$ cat config.mk
export PLATFORM = asap7
export DESIGN_NAME = memory_access_controller_flat
export DESIGN_NICKNAME = d
export VERILOG_FILES = /design/src/rtl/memory_access_controller_if.sv /design/src/rtl/memory_access_controller.sv /design/src/flat_wrapper.sv
export SDC_FILE = /design/constraint.sdc
export NUM_CORES = 1
export LEC_CHECK = 0
export BUFFER_PORTS_ARGS = -buffer_cell BUFx2_ASAP7_75t_R
export CAP_MARGIN = 5
export CORE_MARGIN = 1
export CORE_UTILIZATION = 30
export CORNER = TC
export DETAILED_ROUTE_END_ITERATION = 16
export PLACE_DENSITY = 0.5
export SLEW_MARGIN = 20
export SYNTH_ARGS = -nofsm -noshare
export SYNTH_HDL_FRONTEND = slang
export SYNTH_SLANG_ARGS = --single-unit
$ cat constraint.sdc
# times in ps, capacitances in fF
create_clock -name clock -period 400 [get_ports clock]
set_input_delay 0 -clock clock [delete_from_list [all_inputs] [get_ports clock]]
set_output_delay 0 -clock clock [all_outputs]
set_load 1 [all_outputs]
$ cat src/rtl/memory_access_controller_if.sv
// Request/response bundle between the load/store datapath and the memory access controller.
// The master side is the datapath plus RAM wrapper; the slave side is the controller.
interface memory_access_controller_if;
  logic        start;
  logic        isStore;
  logic [2:0]  funct3In;
  logic [31:0] rs1;
  logic [31:0] immediate;
  logic [31:0] ramDataOut;
  logic [2:0]  funct3;
  logic [29:0] backendAddress;
  logic [1:0]  offset;
  logic        ramWriteEnable;
  logic [31:0] loadData;
  logic        busy;
  logic        done;
  logic        fault;
  logic [1:0]  faultCause;

  modport master (
    output start, isStore, funct3In, rs1, immediate, ramDataOut,
    input  funct3, backendAddress, offset, ramWriteEnable, loadData,
    input  busy, done, fault, faultCause
  );

  modport slave (
    input  start, isStore, funct3In, rs1, immediate, ramDataOut,
    output funct3, backendAddress, offset, ramWriteEnable, loadData,
    output busy, done, fault, faultCause
  );
endinterface

$ cat src/rtl/memory_access_controller.sv
// Sequences one RISC-V load/store against a word-addressed RAM wrapper, with
// fault screening (illegal funct3, misalignment, out-of-range) at acceptance.
//
// state    | meaning
// IDLE     | waiting for start; request fields sampled on acceptance
// PRELOAD  | sb/sh: read the target word so the wrapper can merge bytes
// WRITE    | ramWriteEnable asserted for this single cycle
// READ     | load address presented to the RAM
// CAPTURE  | ramDataOut latched into loadData on the exit edge
// COMPLETE | done for one cycle, with fault/faultCause if the request faulted
module memory_access_controller #(
  parameter int RAM_A_WIDTH = 12
) (
  input logic clock,
  input logic reset,
  memory_access_controller_if.slave bus
);

  typedef enum logic [2:0] {
    IDLE,
    PRELOAD,
    WRITE,
    READ,
    CAPTURE,
    COMPLETE
  } state_t;

  state_t state, state_nxt;

  logic [31:0] ea;
  logic        accept;
  logic        illegal;
  logic        misaligned;
  logic        out_of_range;
  logic [1:0]  cause_nxt;

  logic [29:0] addr_q;
  logic [1:0]  off_q;
  logic [2:0]  f3_q;
  logic        is_store_q;
  logic [1:0]  cause_q;
  logic [31:0] load_q;

  assign ea     = bus.rs1 + bus.immediate;
  assign accept = (state == IDLE) && bus.start;

  // Screening works on the live inputs so the fault path can jump straight to COMPLETE.
  always_comb begin
    illegal      = 1'b0;
    misaligned   = 1'b0;
    out_of_range = 1'b0;
    cause_nxt    = 2'b00;
    if (bus.isStore)
      illegal = !(bus.funct3In inside {3'b000, 3'b001, 3'b010});
    else
      illegal = !(bus.funct3In inside {3'b000, 3'b001, 3'b010, 3'b100, 3'b101});
    misaligned   = ((bus.funct3In[1:0] == 2'b01) && ea[0]) ||
                   ((bus.funct3In == 3'b010) && (ea[1:0] != 2'b00));
    out_of_range = (ea[31:2] >> RAM_A_WIDTH) != 30'd0;
    if (illegal)           cause_nxt = 2'b11;
    else if (misaligned)   cause_nxt = 2'b01;
    else if (out_of_range) cause_nxt = 2'b10;
  end

  always_ff @(posedge clock or posedge reset) begin
    if (reset) state <= IDLE;
    else       state <= state_nxt;
  end

  always_comb begin
    state_nxt          = state;
    bus.ramWriteEnable = 1'b0;
    bus.busy           = 1'b1;
    bus.done           = 1'b0;
    bus.fault          = 1'b0;
    bus.faultCause     = 2'b00;
    case (state)
      IDLE: begin
        bus.busy = 1'b0;
        if (bus.start) begin
          if (cause_nxt != 2'b00)         state_nxt = COMPLETE;
          else if (!bus.isStore)          state_nxt = READ;
          else if (bus.funct3In == 3'b010) state_nxt = WRITE;
          else                            state_nxt = PRELOAD;
        end
      end
      PRELOAD: state_nxt = WRITE;
      WRITE: begin
        bus.ramWriteEnable = 1'b1;
        state_nxt          = COMPLETE;
      end
      READ:    state_nxt = CAPTURE;
      CAPTURE: state_nxt = COMPLETE;
      COMPLETE: begin
        bus.done       = 1'b1;
        bus.fault      = (cause_q != 2'b00);
        bus.faultCause = cause_q;
        state_nxt      = IDLE;
      end
      default: state_nxt = IDLE;
    endcase
  end

  always_ff @(posedge clock or posedge reset) begin
    if (reset) begin
      addr_q     <= '0;
      off_q      <= '0;
      f3_q       <= '0;
      is_store_q <= 1'b0;
      cause_q    <= '0;
      load_q     <= '0;
    end else begin
      if (accept) begin
        addr_q     <= ea[31:2];
        off_q      <= ea[1:0];
        f3_q       <= bus.funct3In;
        is_store_q <= bus.isStore;
        cause_q    <= cause_nxt;
      end
      if ((state == CAPTURE) && !is_store_q)
        load_q <= bus.ramDataOut;
    end
  end

  assign bus.backendAddress = addr_q;
  assign bus.offset         = off_q;
  assign bus.funct3         = f3_q;
  assign bus.loadData       = load_q;

endmodule

$ cat src/flat_wrapper.sv
// flat-port wrapper written by rule: the top's interface ports become plain ports
module memory_access_controller_flat 
#(
  parameter int RAM_A_WIDTH = 12
)
  (clock, reset, bus_start, bus_isStore, bus_funct3In, bus_rs1, bus_immediate, bus_ramDataOut, bus_funct3, bus_backendAddress, bus_offset, bus_ramWriteEnable, bus_loadData, bus_busy, bus_done, bus_fault, bus_faultCause);
  memory_access_controller_if bus_i ();
  input logic clock;
  input logic reset;
  input wire logic [$bits(bus_i.start)-1:0] bus_start;
  input wire logic [$bits(bus_i.isStore)-1:0] bus_isStore;
  input wire logic [$bits(bus_i.funct3In)-1:0] bus_funct3In;
  input wire logic [$bits(bus_i.rs1)-1:0] bus_rs1;
  input wire logic [$bits(bus_i.immediate)-1:0] bus_immediate;
  input wire logic [$bits(bus_i.ramDataOut)-1:0] bus_ramDataOut;
  output wire logic [$bits(bus_i.funct3)-1:0] bus_funct3;
  output wire logic [$bits(bus_i.backendAddress)-1:0] bus_backendAddress;
  output wire logic [$bits(bus_i.offset)-1:0] bus_offset;
  output wire logic [$bits(bus_i.ramWriteEnable)-1:0] bus_ramWriteEnable;
  output wire logic [$bits(bus_i.loadData)-1:0] bus_loadData;
  output wire logic [$bits(bus_i.busy)-1:0] bus_busy;
  output wire logic [$bits(bus_i.done)-1:0] bus_done;
  output wire logic [$bits(bus_i.fault)-1:0] bus_fault;
  output wire logic [$bits(bus_i.faultCause)-1:0] bus_faultCause;
  assign bus_i.start = bus_start;
  assign bus_i.isStore = bus_isStore;
  assign bus_i.funct3In = bus_funct3In;
  assign bus_i.rs1 = bus_rs1;
  assign bus_i.immediate = bus_immediate;
  assign bus_i.ramDataOut = bus_ramDataOut;
  assign bus_funct3 = bus_i.funct3;
  assign bus_backendAddress = bus_i.backendAddress;
  assign bus_offset = bus_i.offset;
  assign bus_ramWriteEnable = bus_i.ramWriteEnable;
  assign bus_loadData = bus_i.loadData;
  assign bus_busy = bus_i.busy;
  assign bus_done = bus_i.done;
  assign bus_fault = bus_i.fault;
  assign bus_faultCause = bus_i.faultCause;
  memory_access_controller #(.RAM_A_WIDTH(RAM_A_WIDTH)) u_core (.clock(clock), .reset(reset), .bus(bus_i));
endmodule
==> flow_metrics.env <==
export IMPL_run_status="complete, no violations"
export IMPL_die_height_um=18.76
export IMPL_yosysSeqAreaShare_pct=32.85
export IMPL_kind_of_launch_point_of_the_worst_setup_path="input pin"
export IMPL_multi_input_comb_area_um2=51.90
export IMPL_layout_drive_gt1_share_pct=55.63
export IMPL_critical_path_peak_fanout=4
export IMPL_synth_top_cell_area_share_pct=32.85
export IMPL_async_flop_share_pct=100.0
export IMPL_clk_pin_slew_ps=22
export IMPL_r2r_cells=6
export IMPL_distinct_cell_type_count_of_the_synthesized_netlist=38
export IMPL_arrival_ps=391
export IMPL_drt_wirelength_per_cell_um=1.879
export IMPL_drc=0
export IMPL_initial_core_util_pct=30.65
export IMPL_slew_headroom_pct=37.68
export IMPL_finalNetCount=1102
export IMPL_yosysWarnings=1
export IMPL_detail_route_iter0_violations=109
export IMPL_cts_max_path_buffers=2
export IMPL_cts_tree="done"
export IMPL_end_kind="register"
export IMPL_rsz0062_at_grt="no"
export IMPL_drt_wl_total_um=2114
export IMPL_synthToLayoutAreaGrowth_pct=34.55
export IMPL_die_w_um=18.76
export IMPL_wire_length_of_the_first_global_routing_pass_um=3259
export IMPL_cap_violations=0
export IMPL_top_level_ports=176
export IMPL_yosys_register_bits=73
export IMPL_fin_setup_tns_ps=0
export IMPL_worst_pin_slew_ps=199.4
export IMPL_route_antenna_remaining_nets=0
export IMPL_cts_num_sinks=73
export IMPL_synth_top_flop_cell="DFFASRHQNx1_ASAP7_75t_R"
export IMPL_post_layout_nonfiller_instances=1125
export IMPL_placed_cells_incl_taps=999
export IMPL_gr_total_overflow=0
export IMPL_cts_root_buf="BUFx4_ASAP7_75t_R"
export IMPL_place_port_buffers=175
export IMPL_p_leak_nw=81.09
export IMPL_synthesized_area_divided_by_synthesized_cell_count_um2=0.1320
export IMPL_data_required_critical_path_ps=446
export IMPL_regToRegSetupSlack_ps=87
export IMPL_setup_worst_path_class="in2reg"
export IMPL_max_freq_ghz=2.894
export IMPL_critical_path_reg2reg_startpoint="u_core.state[1]$_DFFE_PP0P_"
export IMPL_post_synth_inst_count=638
export IMPL_ff_latch_area_um2=27.67
export IMPL_numCtsBuffers=9
export IMPL_final_util_pct=41.24
export IMPL_post_route_min_period_ps=345.6
export IMPL_clock_latency_ps=63
export IMPL_grt_pass1_vias=6741
export IMPL_place_congestion=0.5679
export IMPL_power_per_cell_area_nw_per_um2=12220
export IMPL_hpwl_um=1708
export IMPL_num_fill_cells=1500
export IMPL_slew_violations=0
export IMPL_mappedNetlistArea_um2=84.23
export IMPL_die_area_um2=351.8
export IMPL_post_cts_resized=0
export IMPL_final_min_period_over_clock_period_pct=86.39
export IMPL_grt_start_max_net_pins=65
export IMPL_hold_vio_cnt_final=0
export IMPL_post_synth_top_area_cell="DFFASRHQNx1_ASAP7_75t_R"
export IMPL_num_vias=7003
export IMPL_hold_path_class="in2async"
export IMPL_drt_vias_per_instance=6.225
export IMPL_std_cell_rows=61
export IMPL_grt_total_usage_pct=7.171
export IMPL_synthTopCellsByArea="DFFASRHQNx1_ASAP7_75t_R (33%), OA21x2_ASAP7_75t_R (8.5%), XOR2x2_ASAP7_75t_R (7.0%)"
export IMPL_timing_final_setup_violations=0
export IMPL_drt_first_pass_iters=4
export IMPL_worst_clock_skew_ps=4.081
export IMPL_r2r_end="u_core.bus.loadData[5]$_DFFE_PP0P_"
export IMPL_diodes=0
export IMPL_core_area_um2=274.8
export IMPL_vdd_drop_max_v=0.005748
export IMPL_cts_htree_levels=3
[flip-flops by register name (all words and copies together), names as in the netlist]
register and flops:
u_core.is_store_q 1, u_core.bus.offset 2, u_core.bus.funct3 3, u_core.bus.loadData 32, u_core.state 3, u_core.cause_q 2, u_core.bus.backendAddress 30
[metal layers]
layer	wire [µm]	part of all wire, %	GRT usage, %	vias up
M7	0	0	0	-
M6	0	0	0	0
M5	71	3.4	1.848	0
M4	176	8.3	2.418	74
M3	942	45	13.48	273
M2	923	44	17.49	3825
M1	-	-	-	2831
[cell usage in the layout (no fill, tap or decap), drive strengths merged, types with 9 or more instances in the layout]
| cell type | instances |
|---|---|
| AO21 | 56 |
| OA211 | 15 |
| MAJ | 19 |
| XNOR2 | 21 |
| AND4 | 19 |
| OA21 | 70 |
| AO221 | 14 |
| AND2 | 61 |
| TIEHI | 73 |
| INV | 77 |
| XOR2 | 38 |
| DFFASRHQN | 73 |
| OR3 | 10 |
| NOR2 | 9 |
| AND3 | 25 |
| NAND2 | 60 |
| OR2 | 16 |
| BUF | 309 |
[critical path: stages]
cell	delay (ps)
BUFx2_ASAP7_75t_R	19
AND2x2_ASAP7_75t_R	23
FAx1_ASAP7_75t_R	31
AOI211x1_ASAP7_75t_R	41
AO21x1_ASAP7_75t_R	43
AO211x2_ASAP7_75t_R	34
AO21x1_ASAP7_75t_R	25
XNOR2x2_ASAP7_75t_R	32
AND3x1_ASAP7_75t_R	25
AND4x1_ASAP7_75t_R	31
AND4x1_ASAP7_75t_R	37
AO32x1_ASAP7_75t_R	28
BUFx2_ASAP7_75t_R	18
[synthesized netlist by cell type, drive strengths merged (5+ instances only)]
master,number
AO21,56
OA21,70
AND2,61
AOI21,5
AND5,5
DFFASRHQN,73
OR3,10
OA211,15
AO221,14
XOR2,38
AND3,25
OR2,16
NOR2,9
AND4,19
MAJ,19
BUF,16
NAND2,60
XNOR2,21
INV,77
[worst max path at each step]
stage                     startpoint  depth (start not counted)                       endpoint
global placement    bus_immediate[0]                         12    u_core.state[1]$_DFFE_PP0P_
global route        bus_immediate[0]                         13    u_core.state[1]$_DFFE_PP0P_
floorplan                 bus_rs1[9]                         11    u_core.state[1]$_DFFE_PP0P_
finish              bus_immediate[0]                         13    u_core.state[1]$_DFFE_PP0P_
detailed placement  bus_immediate[0]                         12  u_core.cause_q[1]$_DFFE_PP0P_
CTS                 bus_immediate[0]                         13    u_core.state[1]$_DFFE_PP0P_
[final cells by class]
class / instances / share of cell area (%)
clock buffers: 16 / 1.788
inverters: 77 / 2.985
multi-input cells: 471 / 45.80
flip-flops and latches: 73 / 24.42
well taps: 122 / 3.139
tie cells: 73 / 2.817
repair buffers: 293 / 19.05
[kinds of logic (layout without fill, tap and decap cells)]
logic type	count (synthesis)	count (layout)	share of synthesized area, %
AO/OA/AOI/OAI	184	184	24.42
XOR/XNOR	59	59	11.29
adder cells (fa/ha/maj)	20	20	3.202
buffers and inverters	93	386	5.470
flip-flops	73	73	32.85
other	1	73	0.05193
AND/OR/NAND/NOR	208	208	22.71
[per-stage QoR]
stage	power, W	setup slack, ps	instance area, µm²	hold slack, ps
CTS	0.001396	56.32	113.3	1.124
floorplan	0.0009465	51.04	87.38	10.67
finish	0.001385	54.42	113.3	1.750
global placement	0.001149	6.150	103.3	27.30
global route	0.001448	48.28	113.3	0.6725
detailed placement	0.001151	2.487	103.3	27.57
[power breakdown]
group          internal [W]  leakage [nW]  switching (W)
Sequential         0.000386          13.6      0.0000577
Combinational      0.000433          64.9       0.000342
Clock             0.0000930          2.61      0.0000742
[timing repair]
item,4_1_cts,5_1_grt
setup buffers,0,0
endpoints found under the setup margin,0,0
hold buffers,110,0
hold endpoints to repair,93,0
Note: power is estimated with default switching activity, not from simulation.
